**src/rtl/display_scan_pkg.sv**
```systemverilog
// Shared constants and types for the 4-digit 7-segment scan driver.
// Segment codes are active-low {g,f,e,d,c,b,a}.
package display_scan_pkg;

    localparam logic [6:0] SEG_BLANK = 7'b1111111;
    localparam logic [3:0] AN_OFF    = 4'b1111;

    localparam logic [6:0] SEG_0 = 7'b1000000;
    localparam logic [6:0] SEG_1 = 7'b1111001;
    localparam logic [6:0] SEG_2 = 7'b0100100;
    localparam logic [6:0] SEG_3 = 7'b0110000;
    localparam logic [6:0] SEG_4 = 7'b0011001;
    localparam logic [6:0] SEG_5 = 7'b0010010;
    localparam logic [6:0] SEG_6 = 7'b0000010;
    localparam logic [6:0] SEG_7 = 7'b1111000;
    localparam logic [6:0] SEG_8 = 7'b0000000;
    localparam logic [6:0] SEG_9 = 7'b0010000;
    localparam logic [6:0] SEG_A = 7'b0001000;
    localparam logic [6:0] SEG_B = 7'b0000011;
    localparam logic [6:0] SEG_C = 7'b1000110;
    localparam logic [6:0] SEG_D = 7'b0100001;
    localparam logic [6:0] SEG_E = 7'b0000110;
    localparam logic [6:0] SEG_F = 7'b0001110;

    typedef struct packed {
        logic [3:0] an;
        logic [6:0] seg;
        logic       dp;
    } disp_t;

    localparam disp_t DISP_RESET = '{an: AN_OFF, seg: SEG_BLANK, dp: 1'b1};

    // Selects the nibbles at and above digit idx; all-zero there means a leading zero.
    function automatic logic [15:0] lead_mask(input logic [1:0] idx);
        return 16'hFFFF << {idx, 2'b00};
    endfunction

endpackage

```
**src/rtl/display_scan_hex7seg.sv**
```systemverilog
// Combinational hex nibble to active-low 7-segment decoder.
module display_scan_hex7seg
    import display_scan_pkg::*;
(
    input  logic [3:0] nibble,
    output logic [6:0] seg
);

    always_comb begin
        seg = SEG_BLANK;
        unique case (nibble)
            4'h0: seg = SEG_0;
            4'h1: seg = SEG_1;
            4'h2: seg = SEG_2;
            4'h3: seg = SEG_3;
            4'h4: seg = SEG_4;
            4'h5: seg = SEG_5;
            4'h6: seg = SEG_6;
            4'h7: seg = SEG_7;
            4'h8: seg = SEG_8;
            4'h9: seg = SEG_9;
            4'hA: seg = SEG_A;
            4'hB: seg = SEG_B;
            4'hC: seg = SEG_C;
            4'hD: seg = SEG_D;
            4'hE: seg = SEG_E;
            4'hF: seg = SEG_F;
            default: seg = SEG_BLANK;
        endcase
    end

endmodule

```
**src/rtl/display_scan.sv**
```systemverilog
// Holds a CPU-written 16-bit value and time-multiplexes it onto a common-anode
// 4-digit 7-segment display, one digit per SCAN_DIV cycles.
module display_scan
    import display_scan_pkg::*;
#(
    parameter int unsigned SCAN_DIV      = 100000,
    parameter bit          BLANK_LEADING = 1'b1
) (
    input  logic        clk,
    input  logic        rst,
    input  logic        wr_en,
    input  logic [15:0] wr_data,
    input  logic [3:0]  wr_dp,
    output logic [15:0] rd_data,
    output logic [3:0]  an,
    output logic [6:0]  seg,
    output logic        dp
);

    localparam int unsigned      CNT_W   = $clog2(SCAN_DIV);
    localparam logic [CNT_W-1:0] CNT_MAX = CNT_W'(SCAN_DIV - 1);

    logic [15:0]      value_q, value_d;
    logic [3:0]       dp_mask_q, dp_mask_d;
    logic [CNT_W-1:0] cnt_q, cnt_d;
    logic [1:0]       idx_q, idx_d;
    disp_t            disp_q, disp_d;

    logic       wrap;
    logic       blank;
    logic [3:0] nibble;
    logic [6:0] seg_dec;

    display_scan_hex7seg u_hex7seg (
        .nibble (nibble),
        .seg    (seg_dec)
    );

    always_comb begin
        value_d   = value_q;
        dp_mask_d = dp_mask_q;
        if (wr_en) begin
            value_d   = wr_data;
            dp_mask_d = wr_dp;
        end

        wrap  = (cnt_q == CNT_MAX);
        cnt_d = wrap ? '0 : cnt_q + 1'b1;
        idx_d = wrap ? idx_q + 2'd1 : idx_q;

        // Output register looks at the pre-edge index/value, giving the
        // one-cycle lag after a write or a digit change.
        nibble = value_q[{idx_q, 2'b00} +: 4];
        blank  = BLANK_LEADING && (idx_q != 2'd0) && ((value_q & lead_mask(idx_q)) == 16'h0000);

        disp_d.an  = ~(4'b0001 << idx_q);
        disp_d.seg = blank ? SEG_BLANK : seg_dec;
        disp_d.dp  = ~dp_mask_q[idx_q];
    end

    always_ff @(posedge clk or posedge rst) begin
        if (rst) begin
            value_q   <= '0;
            dp_mask_q <= '0;
            cnt_q     <= '0;
            idx_q     <= '0;
            disp_q    <= DISP_RESET;
        end else begin
            value_q   <= value_d;
            dp_mask_q <= dp_mask_d;
            cnt_q     <= cnt_d;
            idx_q     <= idx_d;
            disp_q    <= disp_d;
        end
    end

    assign rd_data = value_q;
    assign an      = disp_q.an;
    assign seg     = disp_q.seg;
    assign dp      = disp_q.dp;

endmodule
```
**config.mk**
```make
export PLATFORM = ihp-sg13g2
export DESIGN_NAME = display_scan
export DESIGN_NICKNAME = d
export VERILOG_FILES = /design/src/rtl/display_scan_pkg.sv /design/src/rtl/display_scan_hex7seg.sv /design/src/rtl/display_scan.sv
export SDC_FILE = /design/constraint.sdc
export NUM_CORES = 1
export LEC_CHECK = 0
export ABC_CLOCK_PERIOD_IN_PS = 3450
export BUFFER_PORTS_ARGS = -buffer_cell sg13g2_buf_2
export CAP_MARGIN = 40
export CORE_ASPECT_RATIO = 0.9
export CORE_MARGIN = 20
export CORE_UTILIZATION = 26
export CTS_CLUSTER_SIZE = 5
export DETAILED_ROUTE_END_ITERATION = 8
export HOLD_SLACK_MARGIN = 0.06
export PLACE_DENSITY_LB_ADDON = 0.2
export SYNTH_ARGS = -nofsm -noshare
export SYNTH_HDL_FRONTEND = slang
export SYNTH_SLANG_ARGS = --single-unit
```
**constraint.sdc**
```tcl
create_clock -name clk -period 3.45 [get_ports clk]
set_input_delay 0.1725 -clock clk [delete_from_list [all_inputs] [get_ports clk]]
set_output_delay 0.1725 -clock clk [all_outputs]
set_load 0.01 [all_outputs]
```
# ---- Yosys cells after proc, flatten, opt, wreduce, memory -nomap -nowiden
# Memories as Yosys holds them, arrays and structs flattened.
# Index checks and enable logic that the tools add are counted.
dict set report word_totals {
  mem_bits_rw 0
  ff_bits 51
  rom_bits 112
  mem_count 1
  inputBits 23
  out_inout_bits 28
  word_cells 25
  latchBits 0
}
dict set report classes {
  n_shift 3
  n_div 0
  add_sub_neg 2
  n_mul 0
  n_eq_ne 1
  n_bitwise 3
  order_cmp 1
  n_mux 4
  reduce_logical 3
}
# name words width rd rd_ports_with_merged_regs write_ports line
set mem_list {}
lappend mem_list {{(no name shown)} 16 7 1 0 0 display_scan_hex7seg.sv:11} ;# unique case (nibble)
# cell count
set op_table {}
lappend op_table {{17-bit by 1-bit adder with 17-bit output, second input constant} 1}
lappend op_table {{17-bit == test, second input constant} 1}
lappend op_table {{17-bit 2-to-1 mux} 1}
lappend op_table {{16-bit AND} 1}
lappend op_table {{16-bit logical NOT} 1}
lappend op_table {{16-bit by 5-bit indexed part select with 4-bit output} 1}
lappend op_table {{16-bit by 4-bit left shift with 16-bit output, first input constant} 1}
lappend op_table {{7-bit 2-to-1 mux} 1}
lappend op_table {{4-bit inverter} 1}
lappend op_table {{1-bit by 2-bit left shift with 4-bit output, first input constant} 1}
lappend op_table {{2-bit by 3-bit less-than comparator with 1-bit output, second input constant} 1}
lappend op_table {{2-bit by 1-bit adder with 2-bit output, second input constant} 1}
lappend op_table {{1-bit binary-select mux with 2-bit select} 1}
lappend op_table {{2-bit nonzero test} 1}
lappend op_table {{1-bit logical AND} 1}
lappend op_table {{1-bit 2-to-1 mux} 1}
lappend op_table {{1-bit inverter} 1}

# ---- Longest topological paths before layout
# Gate-level depths: netlist of the first run.
dict set report depth {
  depth_word 5
  mapped_depth 7
  ltp_nobuf 5
}

# ---- Modules after synthesis
# From an unflattened synthesis of the first run, not the netlist that was laid out.
dict set report hier_totals {
  hier_cells 206
  area_unflattened_um2 4318.2
}
# mod instances area_each_um2 cells_each seq_area_each_um2
set modules_own_cells {}
lappend modules_own_cells {display_scan 1 3960.8 172 2498.4}
lappend modules_own_cells {display_scan_hex7seg 1 357.4 34 0.0}

# ---- Worst setup path before layout of the first run
# Ideal clock, no wire load.
dict set report synth_timing {
  kind {flip-flop to flip-flop}
  from {reg idx_q[0]}
  to {reg disp_q, in the netlist seg[0]}
  n_path_buf 1
  setup_ns 0.138
  period_less_slack_ns 1.171
  stages_incl_launch_ff 7
  path_slack_ns 2.279
  t_required_ns 3.312
  arrival_ns 1.033
  path_cell_list {dfrbpq_1 buf_2 mux4_1 inv_1 a21oi_1 a21o_1 a221oi_1}
}
dict set report synth_via {
  elab_chain_cells 5
  elab_cells_between_ends 8
  cone_classes {shift: 2; mux: 1; bitwise: 1; reduce/logical: 3; memory: 1}
}
# item line
set synth_rtl {}
lappend synth_rtl {{start, declared} display_scan.sv:26} ;# logic [1:0] idx_q, idx_d;
lappend synth_rtl {{start signal, assigned} display_scan.sv:72} ;# idx_q <= idx_d;
lappend synth_rtl {{parallel branches: the longest is 4 deep, another holds memory 16 x 7 bit} n/a}
lappend synth_rtl {{7-bit 2-to-1 mux *} display_scan.sv:57} ;# disp_d.seg = blank ? SEG_BLANK : seg_dec;
lappend synth_rtl {{end signal, assigned} display_scan.sv:73} ;# disp_q <= disp_d;
lappend synth_rtl {{end, declared} display_scan.sv:27} ;# disp_t disp_q, disp_d;
# Every way passes the cells marked *.
# A chain may end at the register's enable or synchronous reset.

# ---- Worst setup path in the final report of the first run
dict set report layout_timing {
  from {reg idx_q[1]}
  to {reg disp_q, in the netlist seg[0]}
}
# The elaborated chain is that of the path after synthesis.

==> results.cfg, run 1 <==
[place]
dp_hpwl_um = 5730
postPlaceCellArea_um2 = 4660
place_congestion = 0.519
port_buffers = 50

[worst_hold_path]
hold_class = in -> reg

[sta]
slew_headroom_pct = 86.5
fin_crit_ns = 1.53
drv_fanout = 0
clock_skew_ns = 0.00354
setup_viol = 0
maxSlewViolCount = 0
max_freq_mhz = 655
tns_ns = 0
hold_viol = 0
tightest_slew_ns = 0.339
min_period_over_period_pct = 44.2
rsz0062_at_grt = no

[finish]
final_common_cell = dfrbpq_1
layout_common_cells = 51 x dfrbpq_1, 50 x buf_2, 27 x inv_1
drive_gt1_share_pct = 23.1
multiInputGateArea_um2 = 1490
final_area_um2 = 4820
n_antenna_cell = 0
nNetsFinal = 284
fillCellCount = 1041
syn_to_final_growth_pct = 15.6
final_util_pct = 30.9
ff_latch_area_um2 = 2500

[yosys]
ys_seq_area_share_pct = 60.0
syn_avg_cell_area_um2 = 21.6
syn_area_um2 = 4170
synth_cells = 193
synthFlopType = dfrbpq_1
synth_xor_area_share_pct = 5.92
syn-num-nets = 216
ys_warn_count = 1
ys_seq_elements = 51
yosys.area_share.simple_pct = 11.5
ys_types = 29
synthMuxAreaShare_pct = 13.3
synth_compound_area_share_pct = 5.05
synth_comb_area_leader = multiplexers

[clocking]
cts_inserted_buffers = 9
ctsHoldBuffers = 0
cts_tree = built
clk_pin_slew_worst_paths_ns = 0.05
h-tree-depth = 3
clock_sinks = 51
root_buffer = buf_4
cts_setup_buffers = 0
clock_latency_ns = 0.23
cts_resized = 0
cts_max_path_buffers = 2

[die]
die_area_um2 = 27800
rows = 31
n_tap_cell = 0
design.core.area_um2 = 15600
io_pins = 51
die_height_um = 160
start_util_pct = 26.7
fp.dieW_um = 173

[global_route]
grt_pass1_wl_um = 11800
grtUsageTotal_pct = 3.80
grt_max_degree = 9
grt_antenna_before_repair = 0
overflow = 0
grt_pass1_vias = 1767

[route]
wl_um = 7340
avgRoutedWirePerCell_um = 27.8
firstDrtPassIters = 4
vias_per_cell = 5.92
post-route-drc-count = 0
drtIter0Drc = 122
num_vias = 1563
ant_nets = 0

[worst_setup_path]
startpoint_type = flip-flop
worstPathMaxFanout = 8
path_class = reg -> reg
r2r_setup_slack_ns = 1.92
worstPathArrival_ns = 1.61
end_kind = flip-flop
crit_required_ns = 3.54

[outcome]
outcome = finished clean

[job]
maxCapViolCount = 0

[pwr]
ir_drop_uv = 1740
cellLeakagePower_nw = 692
p_per_area_nw_per_um2 = 243
==> synth_stat cells, types with 2 or more instances <==
cell type,instances,share of area (%)
dfrbpq_1,51,60
inv_1,22,2.9
mux2_1,20,8.7
nor2_1,13,2.3
xnor2_1,13,4.5
nand2_1,11,1.9
o21ai_1,8,1.7
a221oi_1,5,1.7
mux4_1,5,4.6
nor2b_1,5,1.1
nand3_1,4,0.87
nand4_1,4,1.0
nor3_1,4,0.87
xor2_1,4,1.4
buf_2,3,0.65
nor4_1,3,0.78
a21o_1,2,0.61
a21oi_1,2,0.44
a22oi_1,2,0.52
buf_1,2,0.35
nand3b_1,2,0.61
==> state kept, by name (all words and copies together), names as in the netlist <==
register   flops
rd_data       16
idx_q          2
dp             1
seg            7
cnt_q         17
an             4
dp_mask_q      4
==> area by class of cell <==
| type | instances | area share [%] |
|---|---|---|
| sequential | 51 | 51.9 |
| multi-input combinational | 114 | 31.0 |
| timing repair buffer | 63 | 11.4 |
| clock buffer | 9 | 2.71 |
| inverter | 22 | 2.49 |
| clock inverter | 5 | 0.565 |
==> path summary, 6_finish.rpt <==
check | from | end | cells after the start
worst max register to register | idx_q[1] | seg[0] | 7
worst min-delay path | wr_dp[2] | dp_mask_q[2] | 2
min in group asynchronous | rst | rd_data[5] | 2
max in group asynchronous | rst | seg[2] | 5
worst max-delay path | idx_q[1] | seg[0] | 7
worst min register to register | cnt_q[3] | cnt_q[3] | 1
==> metrics by stage <==
step | total power, W | hold WS [ns] | setup slack [ns] | std cells
after global placement | 0.000957 | 0.275 | 2.03 | 250
after global routing | 0.00122 | 0.0959 | 1.80 | 264
after floorplan | 0.000905 | 0.261 | 2.18 | 193
after CTS | 0.00118 | 0.114 | 1.91 | 264
after detailed placement | 0.000956 | 0.280 | 1.96 | 250
final | 0.00117 | 0.128 | 1.92 | 264
==> cell families (layout without fill, tap and decap cells) <==
group                  Yosys count  after routing
AND/OR/NAND/NOR                 53             53
XOR/XNOR                        17             17
AO/OA/AOI/OAI                   19             19
flip-flops                      51             51
buffers and inverters           28             99
multiplexers                    25             25
==> routing by layer <==
layer / vias to the layer above / GRT usage, % / routed length [um]
Metal3: 13 / 6.64 / 3610
Metal5: - / 0 / 0
Metal1: 851 / - / -
Metal4: 0 / 0 / 28
Metal2: 699 / 8.76 / 3700
==> critical path: stages, from the launching register on <==
cell and delay [ns]:
dfrbpq_1 0.26, buf_1 0.23, mux4_1 0.29, buf_1 0.13, nand2_1 0.11, a21oi_1 0.10, a21o_1 0.12, a221oi_1 0.15
==> where the power goes <==
part / total (W) / switching, W / internal [W]
combinational: 0.000103 / 0.0000496 / 0.0000536
clock: 0.000227 / 0.000126 / 0.000100
sequential: 0.000839 / 0.0000160 / 0.000823
total: 0.00117 / 0.000191 / 0.000977
Note: power is estimated with default switching activity, not from simulation.
==> run 2, diff against run 1 <==
Settings changed: ABC_CLOCK_PERIOD_IN_PS 3450 to 1500.
Clock period 3.45 ns to 1.5 ns, I/O delays scaled along.
==> results.cfg, run 2 (synthesis results as in run 1) <==
[outcome]
outcome = finished clean

[die]
rows = 31
fp.dieW_um = 173
io_pins = 51
design.core.area_um2 = 15600
die_area_um2 = 27800
die_height_um = 160
n_tap_cell = 0
start_util_pct = 26.7

[global_route]
grt_max_degree = 9
grtUsageTotal_pct = 3.85
overflow = 0
grt_pass1_wl_um = 11900
grt_antenna_before_repair = 0
grt_pass1_vias = 1858

[finish]
nNetsFinal = 308
largest_reg_flops = 17
drive_gt1_share_pct = 22.2
ff_latch_area_um2 = 2500
n_antenna_cell = 0
final_util_pct = 33.2
multiInputGateArea_um2 = 1490
fillCellCount = 999
layout_common_cells = 53 x buf_2, 51 x dfrbpq_1, 27 x inv_1
max_flop_register = cnt_q
final_common_cell = buf_2
syn_to_final_growth_pct = 24.3

[clocking]
clk_pin_slew_worst_paths_ns = 0.05
cts_setup_buffers = 0
root_buffer = buf_4
h-tree-depth = 3
cts_max_path_buffers = 2
clock_latency_ns = 0.23
clock_sinks = 51
cts_tree = built
cts_resized = 0
cts_inserted_buffers = 9

[route]
post-route-drc-count = 0
ant_nets = 0
wl_metal3_um = 3740
firstDrtPassIters = 4
vias_per_cell = 5.72
avgRoutedWirePerCell_um = 25.9
dr_wl_metal4_um = 26
wl_um = 7470
num_vias = 1646
topRoutingLayerUsed = Metal4
metal2Wirelength_um = 3700
drtIter0Drc = 91

[worst_setup_path]
r2r_setup_slack_ns = 0.20
worstPathArrival_ns = 1.40
path_class = reg -> reg
worstPathMaxFanout = 8
crit_required_ns = 1.60
startpoint_type = flip-flop
end_kind = flip-flop

[place]
dp_hpwl_um = 5820
place_congestion = 0.523
pre_cts_ws_ns = 0.207
port_buffers = 50

[worst_hold_path]
hold_class = in -> reg

[sta]
tightest_slew_ns = 0.298
setup_ws_ns = 0.196
min_period_over_period_pct = 86.9
max_freq_mhz = 767
tns_ns = 0
fin_crit_ns = 1.30
hold_viol = 0
slew_headroom_pct = 88.1
maxSlewViolCount = 0
drv_fanout = 0
rsz0062_at_grt = no
clock_skew_ns = 0.00412
setup_viol = 0

[pwr]
cellLeakagePower_nw = 679
ir_drop_uv = 3220
p_per_area_nw_per_um2 = 526

[job]
maxCapViolCount = 0
==> run 2: changes by cell type in the layout (fill, tap and decap cells not counted), sizes merged <==
cell	previous run	this run
buf	72	76
dlygate4sd3	0	20
==> run 2: where the power goes <==
| group | internal (W) | switching (W) |
|---|---|---|
| Clock | 0.000231 | 0.000290 |
| Sequential | 0.00189 | 0.0000381 |
| Combinational | 0.000152 | 0.000118 |
| Total | 0.00228 | 0.000446 |
==> run 2: worst paths after layout <==
| path | endpoint | depth (start not counted) | from |
|---|---|---|---|
| min reg2reg | cnt_q[3] | 1 | cnt_q[3] |
| max reg2reg | seg[0] | 6 | idx_q[1] |
| min in group asynchronous | dp_mask_q[3] | 2 | rst |
| max | seg[0] | 6 | idx_q[1] |
| max in group asynchronous | cnt_q[7] | 4 | rst |
| min | dp_mask_q[2] | 2 | wr_en |
==> run 2: area by class of cell <==
| cell class | count | share of cell area, % |
|---|---|---|
| sequential | 51 | 48.3 |
| multi-input combinational | 114 | 28.8 |
| timing repair buffer | 87 | 17.6 |
| clock buffer | 9 | 2.52 |
| inverter | 22 | 2.31 |
| clock inverter | 5 | 0.526 |
==> run 2: per-stage QoR <==
step	hold WS [ns]	std cells	power [W]	cell area [um^2]
finish	0.0943	288	0.00272	5180
floorplan	0.204	193	0.00208	4170
detailed placement	0.264	254	0.00220	4690
global route	0.0758	288	0.00283	5180
CTS	0.0852	288	0.00275	5180
global placement	0.266	254	0.00220	4690
==> run 2: critical path, stage by stage, from the launching register on <==
cell,delay [ns]
dfrbpq_1,0.33
buf_2,0.16
mux4_1,0.21
inv_1,0.15
a21oi_1,0.06
a21o_1,0.11
a221oi_1,0.14
==> run 2: repair_timing <==
action	4_1_cts	5_1_grt
endpoints found under the hold margin	20	0
endpoints found under the setup margin	0	0
hold buffers	20	0
==> run 2: per-layer routing <==
metal | track usage (%) | vias up
Metal3 | 6.64 | 12
Metal4 | 0 | 0
Metal5 | 0 | -
Metal2 | 9.02 | 740
Metal1 | - | 894
==> run 3, diff against run 2 <==
Settings changed: CORE_ASPECT_RATIO 0.9 to 1.25.
==> results.cfg, run 3 (synthesis results as in run 1) <==
[outcome]
outcome = finished clean

[finish]
final_area_um2 = 5170
syn_to_final_growth_pct = 24.0
drive_gt1_share_pct = 23.1
fillCellCount = 993
nNetsFinal = 306
n_antenna_cell = 0
instances_no_fill = 286
final_util_pct = 33.7
largest_reg_flops = 17
max_flop_register = cnt_q
final_common_cell = buf_2
layout_common_cells = 55 x buf_2, 51 x dfrbpq_1, 27 x inv_1

[clocking]
h-tree-depth = 3
cts_max_path_buffers = 2
cts_setup_buffers = 0
root_buffer = buf_4
clk_pin_slew_worst_paths_ns = 0.05
cts_inserted_buffers = 9
cts_tree = built
clock_latency_ns = 0.23
clock_sinks = 51

[worst_setup_path]
end_kind = flip-flop
crit_required_ns = 1.59
worstPathArrival_ns = 1.32
path_class = reg -> reg
worstReg2RegStart = idx_q[0]
worstPathMaxFanout = 7
startpoint_type = flip-flop
r2r_setup_slack_ns = 0.27
regToRegEndpoint = seg[0]
r2r_cells = 5

[worst_hold_path]
hold_class = in -> reg
worst_hold_path.num_cells = 2
hp-start = wr_en
min_to = rd_data[13]

[sta]
min_period_over_period_pct = 82.3
slew_headroom_pct = 88.4
setup_viol = 0
rsz0062_at_grt = no
fin_crit_ns = 1.23
maxSlewViolCount = 0
drv_fanout = 0
hold_viol = 0
tns_ns = 0
clock_skew_ns = 0.00514
max_freq_mhz = 810
tightest_slew_ns = 0.291

[route]
post-route-drc-count = 0
drtIter0Drc = 112
ant_nets = 0
num_vias = 1623
wl_um = 7220
vias_per_cell = 5.67
avgRoutedWirePerCell_um = 25.3
firstDrtPassIters = 4

[global_route]
grt_max_degree = 9
grt_pass1_wl_um = 11800
overflow = 0
grtUsageTotal_pct = 3.79
grt_antenna_before_repair = 0
grt_pass1_vias = 1799

[die]
die_height_um = 182
io_pins = 51
n_tap_cell = 0
rows = 36
fp.dieW_um = 153
die_area_um2 = 27800
design.core.area_um2 = 15300
start_util_pct = 27.1

[place]
port_buffers = 50
dp_hpwl_um = 5640
place_congestion = 0.506
place_inst = 252
postPlaceCellArea_um2 = 4680

[job]
maxCapViolCount = 0

[pwr]
cellLeakagePower_nw = 662
p_per_area_nw_per_um2 = 526
ir_drop_uv = 4370
==> run 3: area by class of cell <==
| type | instances | area [um^2] | share of cell area, % |
|---|---|---|---|
| flip-flops and latches | 51 | 2500 | 48.4 |
| repair buffers | 85 | 898 | 17.4 |
| multi-input cells | 114 | 1490 | 28.9 |
| clock inverters | 5 | 27.2 | 0.527 |
| inverters | 22 | 120 | 2.32 |
| clock buffers | 9 | 131 | 2.53 |
==> run 3: worst max-delay path by stage <==
stage / startpoint / to / slack [ns] / depth (start not counted)
after global placement: cnt_q[0] / cnt_q[16] / 0.28 / 6
after CTS: idx_q[1] / seg[0] / 0.25 / 5
after floorplan: rst / an[0] / 0.32 / 1
after detailed placement: idx_q[1] / seg[0] / 0.27 / 5
final: idx_q[0] / seg[0] / 0.27 / 5
after global routing: cnt_q[0] / cnt_q[16] / 0.13 / 6
==> run 3: metal layers <==
| layer | GRT usage (%) | routed length (um) | part of all wire, % | vias up |
|---|---|---|---|---|
| Metal5 | 0 | 0 | 0 | - |
| Metal4 | 0 | 58 | 0.80 | 0 |
| Metal3 | 5.60 | 3140 | 44 | 13 |
| Metal2 | 10.1 | 4020 | 56 | 718 |
| Metal1 | - | - | - | 892 |
==> run 3: through the flow <==
stage / setup WS (ns) / power (W) / hold slack (ns)
floorplan: 0.325 / 0.00208 / 0.204
global placement: 0.277 / 0.00220 / 0.264
detailed placement: 0.272 / 0.00220 / 0.264
CTS: 0.252 / 0.00275 / 0.0986
global route: 0.134 / 0.00283 / 0.0785
finish: 0.266 / 0.00272 / 0.106
==> run 3: timing repair <==
item / CTS / global route
hold buffers: 20 / 0
resized for setup: 0 / 0
hold endpoints to repair: 20 / 0
==> run 3: worst max-delay path, stage by stage, from the launching register on <==
cell      delay [ns]
dfrbpq_1        0.29
mux4_1          0.34
inv_1           0.15
a21oi_1         0.06
a21o_1          0.11
a221oi_1        0.15
==> run 3: where the power goes <==
| part | switching [W] | internal, W | total, W |
|---|---|---|---|
| sequential | 0.0000370 | 0.00189 | 0.00193 |
| clock | 0.000285 | 0.000231 | 0.000517 |
| combinational | 0.000117 | 0.000153 | 0.000270 |
